$ cat src/rtl/scroll_tick_pkg.sv
// Shared constants and helpers for the scroll/animation tick generator.
package scroll_tick_pkg;

    localparam int unsigned BASE_DIV_DEF   = 32'd50000;
    localparam int unsigned DEF_PERIOD_DEF = 32'd67;

    // Channel-select width; a single channel still gets a 1-bit select.
    function automatic int unsigned ch_sel_w(input int unsigned n);
        if (n > 32'd1) begin
            return $clog2(n);
        end else begin
            return 32'd1;
        end
    endfunction

endpackage

$ cat src/rtl/tick_channel.sv
// One tick channel: active/shadow period, base-tick counter, pulse and square wave.
module tick_channel #(
    parameter int unsigned CH_W       = 9,
    parameter int unsigned DEF_PERIOD = 67
) (
    input  logic            clk_i,
    input  logic            rst_ni,
    input  logic            sync_clr,
    input  logic            tick,
    input  logic            wr_en,
    input  logic [CH_W-1:0] wr_period,
    output logic            pend,
    output logic            pulse,
    output logic            sq
);

    localparam logic [CH_W-1:0] ZERO  = {CH_W{1'b0}};
    localparam logic [CH_W-1:0] ONE   = CH_W'(1);
    localparam logic [CH_W-1:0] DEF_P = CH_W'(DEF_PERIOD);

    logic [CH_W-1:0] period_r;
    logic [CH_W-1:0] shadow_r;
    logic [CH_W-1:0] cnt_r;
    logic            pend_r;
    logic            pulse_r;
    logic            sq_r;
    logic            idle_s;
    logic            wrap_s;

    // Period-0 idle detection and wrap on the last base tick of the period.
    always_comb begin
        idle_s = (period_r == ZERO);
        wrap_s = 1'b0;
        if (tick && !idle_s) begin
            wrap_s = (cnt_r == (period_r - ONE));
        end else begin
            wrap_s = 1'b0;
        end
    end

    // Counter, outputs and period update; new periods only land on a boundary.
    always_ff @(posedge clk_i or negedge rst_ni) begin
        if (!rst_ni) begin
            period_r <= DEF_P;
            shadow_r <= ZERO;
            cnt_r    <= ZERO;
            pend_r   <= 1'b0;
            pulse_r  <= 1'b0;
            sq_r     <= 1'b0;
        end else if (sync_clr) begin
            cnt_r   <= ZERO;
            pulse_r <= 1'b0;
            sq_r    <= 1'b0;
            pend_r  <= 1'b0;
            if (wr_en) begin
                period_r <= wr_period;
            end else if (pend_r) begin
                period_r <= shadow_r;
            end
        end else begin
            pulse_r <= wrap_s;
            if (wrap_s) begin
                cnt_r <= ZERO;
                sq_r  <= ~sq_r;
            end else if (tick && !idle_s) begin
                cnt_r <= cnt_r + ONE;
            end
            // An idle channel or a write landing on the wrap takes effect at once.
            if (wr_en) begin
                if (idle_s || wrap_s) begin
                    period_r <= wr_period;
                    pend_r   <= 1'b0;
                end else begin
                    shadow_r <= wr_period;
                    pend_r   <= 1'b1;
                end
            end else if (wrap_s && pend_r) begin
                period_r <= shadow_r;
                pend_r   <= 1'b0;
            end
        end
    end

    assign pend  = pend_r;
    assign pulse = pulse_r;
    assign sq    = sq_r;

endmodule

$ cat src/rtl/scroll_tick_gen.sv
// Multi-channel tick generator: shared prescaler feeding NUM_CH programmable dividers.
module scroll_tick_gen
    import scroll_tick_pkg::*;
#(
    parameter int unsigned BASE_DIV   = BASE_DIV_DEF,
    parameter int unsigned NUM_CH     = 2,
    parameter int unsigned CH_W       = 9,
    parameter int unsigned DEF_PERIOD = DEF_PERIOD_DEF
) (
    input  logic                          clk_i,
    input  logic                          rst_ni,
    input  logic                          en_i,
    input  logic                          sync_clr_i,
    input  logic                          cfg_we_i,
    input  logic [ch_sel_w(NUM_CH)-1:0]   cfg_ch_i,
    input  logic [CH_W-1:0]               cfg_period_i,
    output logic [NUM_CH-1:0]             cfg_pend_o,
    output logic                          base_tick_o,
    output logic [NUM_CH-1:0]             ch_pulse_o,
    output logic [NUM_CH-1:0]             ch_sq_o
);

    localparam int unsigned   CH_SEL_W = ch_sel_w(NUM_CH);
    localparam int unsigned   BW       = $clog2(BASE_DIV);
    localparam logic [BW-1:0] BASE_MAX = BW'(BASE_DIV - 1);

    logic [BW-1:0] base_cnt_r;
    logic          base_tick_r;
    logic          tick_s;

    // Base tick for the channels, aligned with the registered base_tick_o.
    always_comb begin
        tick_s = 1'b0;
        if (en_i && !sync_clr_i) begin
            tick_s = (base_cnt_r == BASE_MAX);
        end else begin
            tick_s = 1'b0;
        end
    end

    // Prescaler; frozen while en_i is low, strobe suppressed on restart.
    always_ff @(posedge clk_i or negedge rst_ni) begin
        if (!rst_ni) begin
            base_cnt_r  <= {BW{1'b0}};
            base_tick_r <= 1'b0;
        end else if (sync_clr_i) begin
            base_cnt_r  <= {BW{1'b0}};
            base_tick_r <= 1'b0;
        end else if (en_i) begin
            base_tick_r <= (base_cnt_r == BASE_MAX);
            if (base_cnt_r == BASE_MAX) begin
                base_cnt_r <= {BW{1'b0}};
            end else begin
                base_cnt_r <= base_cnt_r + BW'(1);
            end
        end else begin
            base_tick_r <= 1'b0;
        end
    end

    assign base_tick_o = base_tick_r;

    for (genvar c = 0; c < NUM_CH; c++) begin : g_ch
        logic wr_en_s;

        // Out-of-range select values never match any channel.
        assign wr_en_s = cfg_we_i && (cfg_ch_i == CH_SEL_W'(c));

        tick_channel #(
            .CH_W       (CH_W),
            .DEF_PERIOD (DEF_PERIOD)
        ) u_ch (
            .clk_i     (clk_i),
            .rst_ni    (rst_ni),
            .sync_clr  (sync_clr_i),
            .tick      (tick_s),
            .wr_en     (wr_en_s),
            .wr_period (cfg_period_i),
            .pend      (cfg_pend_o[c]),
            .pulse     (ch_pulse_o[c]),
            .sq        (ch_sq_o[c])
        );
    end

endmodule

$ cat config.mk
export PLATFORM = ihp-sg13g2
export DESIGN_NAME = scroll_tick_gen
export DESIGN_NICKNAME = d
export VERILOG_FILES = /design/src/rtl/scroll_tick_pkg.sv /design/src/rtl/tick_channel.sv /design/src/rtl/scroll_tick_gen.sv
export SDC_FILE = /design/constraint.sdc
export NUM_CORES = 1
export LEC_CHECK = 0
export BUFFER_PORTS_ARGS = -buffer_cell sg13g2_buf_2
export CAP_MARGIN = 20
export CORE_MARGIN = 20
export CORE_UTILIZATION = 25
export CTS_CLUSTER_DIAMETER = 30
export CTS_CLUSTER_SIZE = 7
export DETAILED_ROUTE_END_ITERATION = 16
export PLACE_DENSITY = 0.37
export RECOVER_POWER = 100
export REMOVE_ABC_BUFFERS = 1
export SKIP_CTS_REPAIR_TIMING = 1
export SLEW_MARGIN = 20
export SYNTH_ARGS = -nofsm -noshare
export SYNTH_HDL_FRONTEND = slang
export SYNTH_SLANG_ARGS = --single-unit
$ cat constraint.sdc
create_clock -name clk_i -period 2.4 [get_ports clk_i]
set_clock_uncertainty 0.15 [all_clocks]
set_input_delay 0.24 -clock clk_i [delete_from_list [all_inputs] [get_ports clk_i]]
set_output_delay 0.24 -clock clk_i [all_outputs]
set_load 0.05 [all_outputs]
==> metrics, run 1 <==
setup TNS 0 ns; grt ovf 0; Setup crit end kind register; Clock Path Buffers 2; Die Width 220.2 um; Well Taps 0; Fmax 0.4688 GHz; IR drop worst, VDD 3015 uV; full die area 0.04848 mm^2; post-synthesis sequential area ratio 0.4648; gpl congestion 0.4583; CTS tree built; maxcap violations 0; slew of the pin with the lowest slew margin 0.6207 ns; Synth warnings 1; Hold Fails Final Rpt 0; Rel. slew slack 0.7524; port bufs 21; most frequent cells in the layout dfrbpq_1 (77), nor2_1 (49), buf_1 (42), inv_1 (31); clock-pin transition on the worst setup and hold timing paths 0.03 ns; Hold Path Class input port to register; startpoint types register; Clock Latency Late Sink 0.30 ns; leakage 1437 nW; cell count after placement 513; CTS Sinks 77; RSZ-0062 raised after global routing no; clk root buf buf_8; max-fanout violation count 1; # rows 46; power per cell area 425.2 mW/mm^2; Tcrit/Tclk final 0.8888; failing checks fanout limit; crit path DAT 2.14 ns; Die H 220.2 um; final setup violation count 0; worst path required time 2.41 ns; vias in the first global route 3838; Design Area, Final 0.008921 mm^2; DR iter-0 viols 124; Total Routed Length 15890 um; Final Net Count 550; CTS H-tree depth 4; dpl hpwl 12110 um; Synth cell types 36; WL/cell 29.65 um; Min Clock Period, post-route 2.133 ns; drt drc 0; Starting Density 0.2593; Post-Syn Instances 499; TritonCTS buffer count 17; Pre-antenna DRT Iters 4; fin. max-slew vios 0; placed cell area 0.008165 mm^2; core box area 0.03130 mm^2; filler cell count 2114; Avg Inst Size Synth 16.26 um^2; dominant cell type by area after synthesis dfrbpq_1; via/cell ratio 6.466; post-route ant nets 0; status complete, but fails checks; first-pass GRT wire length 25600 um; Max FO, Critical Path 8; via count 3466; n_diodes 0; final cell count without fillers 536; fraction of layout cells with a size suffix above 1 0.06343; ranking of synthesized cells by area dfrbpq_1 (46%), mux2_1 (4.7%), nor2_1 (4.4%); Yosys reg bits 77; Netlist Area Pre-Place 0.008116 mm^2; post-synth top area share 0.4648; most common cell after layout, fill and taps aside dfrbpq_1; antenna violations before repair 0; gr usage total 0.04694; Ports 22; worst setup path class register to register; largest net degree at the start of global routing 17; Area growth syn-to-layout 9.926%
-- worst paths after layout --
| check | startpoint | cells after the start | slack [ns] | end |
|---|---|---|---|---|
| min in group asynchronous | rst_ni | 1 | 0.13 | g_ch[0].u_ch.shadow_r[8]$_DFFE_PN0P_ |
| worst min register to register | g_ch[0].u_ch.shadow_r[1]$_DFFE_PN0P_ | 1 | 0.17 | g_ch[0].u_ch.shadow_r[1]$_DFFE_PN0P_ |
| worst max-delay path | base_cnt_r[0]$_DFFE_PN0P_ | 7 | 0.27 | g_ch[0].u_ch.period_r[8]$_DFFE_PN0P_ |
| max in group asynchronous | rst_ni | 3 | 1.39 | g_ch[1].u_ch.period_r[8]$_DFFE_PN0P_ |
| worst min-delay path | cfg_period_i[0] | 2 | 0.03 | g_ch[0].u_ch.shadow_r[0]$_DFFE_PN0P_ |
| worst max register to register | base_cnt_r[0]$_DFFE_PN0P_ | 7 | 0.27 | g_ch[0].u_ch.period_r[8]$_DFFE_PN0P_ |
-- final cells by class --
type | instances | area, um^2 | share of cell area
flip-flops and latches | 77 | 3772 | 0.4228
multi-input cells | 354 | 3769 | 0.4224
clock buffers | 17 | 749.3 | 0.08399
repair buffers | 57 | 462.7 | 0.05186
inverters | 28 | 152.4 | 0.01708
clock inverters | 3 | 16.33 | 0.001830
-- metal layers --
metal | track usage | vias up | wire length, um
Metal5 | 0 | - | 0
Metal4 | 0.0003654 | 0 | 138
Metal3 | 0.08086 | 23 | 7433
Metal2 | 0.1094 | 1591 | 8319
Metal1 | - | 1852 | -
-- synthesized netlist by cell type, drive strengths merged --
library cell,instances
a21o,12
a21oi,13
a221oi,10
a22oi,12
and2,6
and3,5
and4,6
buf,40
dfrbpq,77
inv,28
mux2,21
nand2,27
nand2b,10
nand3,20
nand3b,15
nand4,11
nor2,50
nor2b,16
nor3,24
nor4,11
o21ai,27
or2,15
or3,2
or4,4
xnor2,21
xor2,16
-- power breakdown --
| part | switching [mW] | internal, mW |
|---|---|---|
| Clock | 0.447 | 1.00 |
| Combinational | 0.181 | 0.173 |
| Sequential | 0.0888 | 1.90 |
-- per-stage QoR --
| step | total power, mW | worst slack, ns | hold slack (ns) | util |
|---|---|---|---|---|
| floorplan | 2.227 | 0.2589 | 0.1333 | - |
| global placement | 2.357 | 0.2776 | 0.1569 | 0.2609 |
| detailed placement | 2.360 | 0.2687 | 0.1607 | 0.2609 |
| CTS | 3.823 | 0.2534 | -0.01514 | 0.2853 |
| global route | 3.940 | 0.02464 | 0.001602 | 0.2850 |
| finish | 3.793 | 0.2669 | 0.02624 | 0.2850 |
-- critical path: stages (launching register included) --
cell	delay, ns
dfrbpq_1	0.23
and4_1	0.25
nand2_1	0.16
nor4_1	0.52
nand2b_1	0.21
o21ai_1	0.15
buf_1	0.20
a221oi_1	0.12
-- state kept, by name, indices dropped and copies added (netlist names) --
signal              count
g_ch.u_ch.sq            2
g_ch.u_ch.pend          2
g_ch.u_ch.cnt_r        18
base_tick_o             1
g_ch.u_ch.pulse         2
g_ch.u_ch.period_r     18
g_ch.u_ch.shadow_r     18
base_cnt_r             16
-- logic make-up after synthesis --
group | count (synthesis) | synth area share
buffers and inverters | 68 | 0.06595
muxes | 21 | 0.04695
xor gates and xnor gates | 37 | 0.06618
and+or+nand+nor | 222 | 0.2587
AOI/OAI and AO/OA | 74 | 0.09742
DFF | 77 | 0.4648
No activity file was read; power rests on OpenSTA's default activity.
==> run 2: changes to the inputs <==
ABC_AREA = 1   (was not set)
PLACE_DENSITY = 0.38   (was 0.37)
==> run 2 against run 1 <==
The run still ends with fanout limit unresolved; synthesized cell count increased by 13%; global-route usage shrank 0.36 points; largest cell class unchanged; cell count grew 17%; wire length is 11% lower.
==> metrics, run 2 <==
status complete, but fails checks; failing checks fanout limit; post-synth top area share 0.4859 (+0.02105); core box area 0.02988 mm^2 (-4.5%); worst reg-to-reg path cell count 13 (+6); setup TNS 0 ns (unchanged); Synth warnings 1 (unchanged); filler cell count 2047 (-3.2%); antenna violations before repair 0 (unchanged); WL Metal3 6622 um (-11%); Setup WS pre-CTS 0.3329 ns (+0.06421 ns); Power Total 3.734 mW (-1.6%); cell depth of the worst hold path 3 (+1); Clock Latency Late Sink 0.30 ns (about the same); Area growth syn-to-layout 13.67%; Rel. slew slack 0.8648 (+0.1123); CTS Sinks 77 (unchanged); Critical R2R Capture g_ch[1].u_ch.shadow_r[2]$_DFFE_PN0P_; via/cell ratio 5.667 (-12%); Well Taps 0 (unchanged); clk root buf buf_8; Fmax 0.4694 GHz (+0.13%); Hold Path Class input port to register; leakage 1347 nW (-6.2%); Pre-antenna DRT Iters 4 (unchanged); worst setup path class input port to register; Ports 22 (unchanged); TritonCTS buffer count 17 (unchanged); worst hold endpoint g_ch[0].u_ch.shadow_r[7]$_DFFE_PN0P_; Setup crit end kind register; biggest regs g_ch.u_ch.cnt_r (18), g_ch.u_ch.period_r (18), g_ch.u_ch.shadow_r (18); most frequent cells in the layout nand2_1 (163), dfrbpq_1 (77), nor2_1 (63), inv_1 (61), nand3_1 (53); Die H 216.2 um (-1.8%); routed length on Metal2 7518 um (-9.6%); Top Layer Used Metal4; n_diodes 0 (unchanged); dpl hpwl 11020 um (-9.1%); vias in the first global route 3798 (-1.0%); fin worst setup slack 0.2696 ns (+0.002711 ns); maxcap violations 0 (unchanged); Post-synth top flop dfrbpq_1; RSZ-0062 raised after global routing no; full die area 0.04675 mm^2 (-3.6%); via count 3542 (+2.2%); Total Routed Length 14190 um (-11%); gpl congestion 0.4840 (+5.6%); Clock Path Buffers 2 (unchanged); largest net degree at the start of global routing 17 (unchanged); CTS H-tree depth 4 (unchanged); Hold Fails Final Rpt 0 (unchanged); register area 0.003772 mm^2 (unchanged); clock-pin transition on the worst setup and hold timing paths 0.03 ns (about the same); Metal4 WL 51 um (-63%); multi-input logic area 0.003402 mm^2 (-9.7%); final setup violation count 0 (unchanged); power per cell area 423.1 mW/mm^2 (-0.49%); most common cell after layout, fill and taps aside nand2_1; Tcrit/Tclk final 0.8877 (-0.001130); Yosys reg bits 77 (unchanged); most frequent cells after synthesis nand2_1 (159), dfrbpq_1 (77), nor2_1 (61); Core Util, Final 0.2953 (+0.01028); first-pass GRT wire length 23420 um (-8.5%); Synth cell types 28 (-22%); top-count cell post-synth nand2_1; Die Width 216.2 um (-1.8%); grt ovf 0 (unchanged); dominant cell type by area after synthesis dfrbpq_1; crit path DAT 2.15 ns (about the same); gr usage total 0.04329 (-0.003649); post-route ant nets 0 (unchanged); CTS tree built; Final Net Count 639 (+16%); Hold Startpoint cfg_period_i[7]; IR drop worst, VDD 8251 uV (+170%); Avg Inst Size Synth 13.79 um^2 (-15%); startpoint types input port; DR iter-0 viols 131 (+5.6%); post-synthesis sequential area ratio 0.4859 (+0.02105); # rows 45 (-2.2%); port bufs 21 (unchanged); fin. max-slew vios 0 (unchanged); fraction of layout cells with a size suffix above 1 0.06240 (-0.001033); flop2flop setup slack 0.35 ns (+0.08 ns); Max FO, Critical Path 8 (unchanged); Starting Density 0.2598 (+0.0005014); slew of the pin with the lowest slew margin 0.3391 ns (-0.2817 ns); Post-Syn Instances 563 (+13%); WL/cell 22.71 um (-23%); ranking of synthesized cells by area dfrbpq_1 (49%), nand2_1 (15%), nand3_1 (6.2%); Netlist Area Pre-Place 0.007764 mm^2 (-4.3%); worst path required time 2.42 ns (about the same); Reg-to-Reg Start base_cnt_r[8]$_DFFE_PN0P_; max-fanout violation count 1 (unchanged); Min Clock Period, post-route 2.130 ns (-0.002711 ns); drt drc 0 (unchanged)
## run 2: cell count changes after synthesis, sizes merged, moves of 12 or more
cell	delta
or2	-15
nand2	+139
inv	+31
xor2	-15
mux2	-21
nor2	+16
nand3	+33
buf	-18
nand3b	-12
## run 2: final cells by class
type,instances,area share
Clock buffer,17,0.08491
Clock inverter,3,0.001850
Inverter,59,0.03783
Multi-Input combinational cell,405,0.3855
Sequential cell,77,0.4274
Timing Repair Buffer,64,0.06250
## run 2: through the flow
| step | hold slack [ns] | instance area [um^2] | instances |
|---|---|---|---|
| after floorplan | 0.1133 | 7537 | 541 |
| after global placement | 0.1241 | 7989 | 598 |
| after detailed placement | 0.1259 | 7989 | 598 |
| after CTS | -0.02726 | 8754 | 618 |
| after global routing | 0.002422 | 8825 | 625 |
| final | 0.001394 | 8825 | 625 |
## run 2: per-layer routing
metal | track usage | vias to the layer above
Metal4 | 0 | 0
Metal2 | 0.1010 | 1561
Metal3 | 0.07473 | 16
Metal5 | 0 | -
Metal1 | - | 1965
## run 2: cells by family (layout without fill, tap and decap cells)
| kind of cell | after synthesis | in the layout | synth area share |
|---|---|---|---|
| simple gates | 352 | 352 | 0.3690 |
| buf+inv | 81 | 143 | 0.07315 |
| flops | 77 | 77 | 0.4859 |
| compound gates | 41 | 41 | 0.04953 |
| xor+xnor | 12 | 12 | 0.02244 |
## run 2: worst max-delay path by stage
stage / start / end / slack [ns] / cells after the start
final: sync_clr_i / g_ch[1].u_ch.shadow_r[2]$_DFFE_PN0P_ / 0.27 / 14
after global routing: g_ch[0].u_ch.period_r[1]$_DFFE_PN1P_ / g_ch[0].u_ch.shadow_r[4]$_DFFE_PN0P_ / 0.06 / 15
after CTS: base_cnt_r[8]$_DFFE_PN0P_ / g_ch[1].u_ch.cnt_r[0]$_DFFE_PN0P_ / 0.30 / 12
after detailed placement: sync_clr_i / g_ch[1].u_ch.cnt_r[0]$_DFFE_PN0P_ / 0.33 / 12
after global placement: sync_clr_i / g_ch[1].u_ch.cnt_r[0]$_DFFE_PN0P_ / 0.35 / 12
after floorplan: g_ch[0].u_ch.period_r[1]$_DFFE_PN1P_ / g_ch[0].u_ch.period_r[0]$_DFFE_PN1P_ / 0.57 / 13
## run 2: critical path, stage by stage
cell	delay, ns
dlygate4sd3_1	0.37
buf_2	0.13
nor2_1	0.11
inv_1	0.07
nor4_2	0.22
nand2_1	0.14
nor3_1	0.13
nand2_1	0.17
nand2_1	0.18
inv_8	0.05
nand2_1	0.09
buf_1	0.15
nand2_1	0.07
nand2_1	0.04
## run 2: power by group
group          switching (mW)  internal (mW)
registers              0.0606           1.90
clock network           0.432           1.00
logic                   0.201          0.140
==> run 3: changes to the inputs <==
CORE_ASPECT_RATIO = 1.4   (was not set)
GPL_TIMING_DRIVEN = 0   (was not set)
==> run 3 against run 2 <==
The run still ends with fanout limit unresolved; critical path depth rose by 3; maximum frequency shrank 2.8%; cell count increased by 1.8%; combinational power increased by 4%; sequential power hardly changed; non-clock buffer count rose by 11; hold slack gained 0.015 ns; clock power is essentially flat; largest power group unchanged.
==> metrics, run 3 (same netlist as run 2, synthesis figures left out) <==
crit path DAT 2.22 ns (+0.07 ns); Core Util, Final 0.2973 (+0.001990); largest net degree at the start of global routing 17 (unchanged); Min Clock Period, post-route 2.193 ns (+0.06225 ns); Max FO, Critical Path 8 (unchanged); startpoint types register; Setup crit end kind register; final setup violation count 0 (unchanged); post-route ant nets 0 (unchanged); CTS H-tree depth 4 (unchanged); cells along the critical path nand2_2 > nor3_1 > nand3_1 > nor4_2 > buf_2 > nand2_2 > nor3_2 > nand2_2 > nand2_1 > buf_8 > inv_8 > buf_1 > buf_4 > nand2_2 > buf_2 > nand2_1 > nand2_1; gpl congestion 0.4745 (-2.0%); Critical Path Most Common Cell nand2_2; Die H 248.5 um (+15%); Max stage delay on crit path 0.22 ns (-0.15 ns); Total Routed Length 14720 um (+3.7%); failing checks fanout limit; vias in the first global route 3825 (+0.71%); leakage 1359 nW (+0.82%); DR iter-0 viols 112 (-15%); Hold Fails Final Rpt 0 (unchanged); most frequent cells in the layout nand2_1 (157), dfrbpq_1 (77), nor2_1 (60), inv_1 (59), nand3_1 (53); fraction of layout cells with a size suffix above 1 0.09277 (+0.03037); Well Taps 0 (unchanged); clk root buf buf_8; Fmax 0.4561 GHz (-2.8%); TritonCTS buffer count 17 (unchanged); CTS Sinks 77 (unchanged); busiest grt layer Metal2; core box area 0.03028 mm^2 (+1.3%); worst path required time 2.43 ns (about the same); Area growth syn-to-layout 15.94%; max-fanout violation count 1 (unchanged); drt drc 0 (unchanged); grt Metal3 use 0.06699 (-0.007732); port bufs 21 (unchanged); first-pass GRT wire length 24010 um (+2.5%); Pre-antenna DRT Iters 4 (unchanged); IR drop worst, VDD 16360 uV (+98%); Ports 22 (unchanged); Crit-path slowest cell dfrbpq_1; grt Metal2 use 0.1180 (+0.01696); power per cell area 417.3 mW/mm^2 (-1.4%); most common cell after layout, fill and taps aside nand2_1; dpl hpwl 11330 um (+2.8%); full die area 0.04695 mm^2 (+0.43%); CTS tree built; Clock Path Buffers 2 (unchanged); Tcrit/Tclk final 0.9136 (+0.02594); antenna violations before repair 0 (unchanged); Rel. slew slack 0.8797 (+0.01497); Die Width 188.9 um (-13%); maxcap violations 0 (unchanged); WHS 0.01663 ns (+0.01524 ns); Starting Density 0.2564 (-0.003363); biggest regs g_ch.u_ch.cnt_r (18), g_ch.u_ch.period_r (18), g_ch.u_ch.shadow_r (18); clock-pin transition on the worst setup and hold timing paths 0.03 ns (about the same); worst setup path class register to register; WL/cell 23.14 um (+1.9%); status complete, but fails checks; via count 3623 (+2.3%); Hold Path Class input port to register; slew of the pin with the lowest slew margin 0.3015 ns (-0.03753 ns); via/cell ratio 5.697 (+0.52%); GR Util Metal4 0 (unchanged); fin. max-slew vios 0 (unchanged); # rows 54 (+20%); gr usage total 0.04475 (+0.001464); grt ovf 0 (unchanged); Clock Latency Late Sink 0.30 ns (about the same); Final Net Count 650 (+1.7%); n_diodes 0 (unchanged)
run 3: cell types whose count changed in the layout (fill, tap and decap cells not counted), moves of 3 or more:
cell	previous run	this run
nand2_2	3	9
buf_2	13	18
buf_1	44	47
nor2_2	3	6
nand2_1	163	157
nor2_1	63	60
run 3: worst max-delay path, delay by kind of cell (launching register included):
kind | cells | cell delay (ns)
AND/OR/NAND/NOR | 11 | 1.03
buffers and inverters | 6 | 0.66
flip-flops | 1 | 0.22
run 3: where the power goes:
| group | switching, mW | internal (mW) |
|---|---|---|
| combinational | 0.206 | 0.147 |
| sequential | 0.0608 | 1.90 |
| clock | 0.442 | 1.00 |
run 3: metal layers:
metal,routed length (um),up-vias
Metal5,0,-
Metal4,259,0
Metal3,6141,32
Metal2,8315,1599
Metal1,-,1992
run 3: final timing paths:
check	startpoint	to	slack, ns	depth (start not counted)
max in group asynchronous	rst_ni	g_ch[0].u_ch.period_r[6]$_DFFE_PN1P_	1.28	4
worst min register to register	g_ch[1].u_ch.shadow_r[5]$_DFFE_PN0P_	g_ch[1].u_ch.shadow_r[5]$_DFFE_PN0P_	0.13	2
worst max register to register	base_cnt_r[8]$_DFFE_PN0P_	g_ch[1].u_ch.shadow_r[3]$_DFFE_PN0P_	0.21	17
min in group asynchronous	rst_ni	g_ch[0].u_ch.cnt_r[6]$_DFFE_PN0P_	0.25	2
worst min-delay path	cfg_period_i[0]	g_ch[1].u_ch.shadow_r[0]$_DFFE_PN0P_	0.02	3
worst max-delay path	base_cnt_r[8]$_DFFE_PN0P_	g_ch[1].u_ch.shadow_r[3]$_DFFE_PN0P_	0.21	17
run 3: layout make-up:
cell class              count  area [um^2]
flip-flops and latches     77         3772
clock buffers              17        749.3
fillers                  2104        21270
inverters                  59        341.1
multi-input cells         405         3442
clock inverters             3        16.33
repair buffers             75        680.4
run 3: metrics by stage:
step / setup slack (ns) / instance area, um^2 / power, mW / setup TNS (ns) / cells
final: 0.2073 / 9001 / 3.756 / 0 / 636
after CTS: -0.3747 / 8747 / 3.782 / -3.540 / 617
after detailed placement: -0.4210 / 7982 / 2.320 / -4.503 / 597
after global routing: -0.001476 / 9001 / 3.923 / -0.001476 / 636
after floorplan: 0.5719 / 7537 / 2.202 / 0 / 541
after global placement: 0.07768 / 7728 / 2.303 / 0 / 562
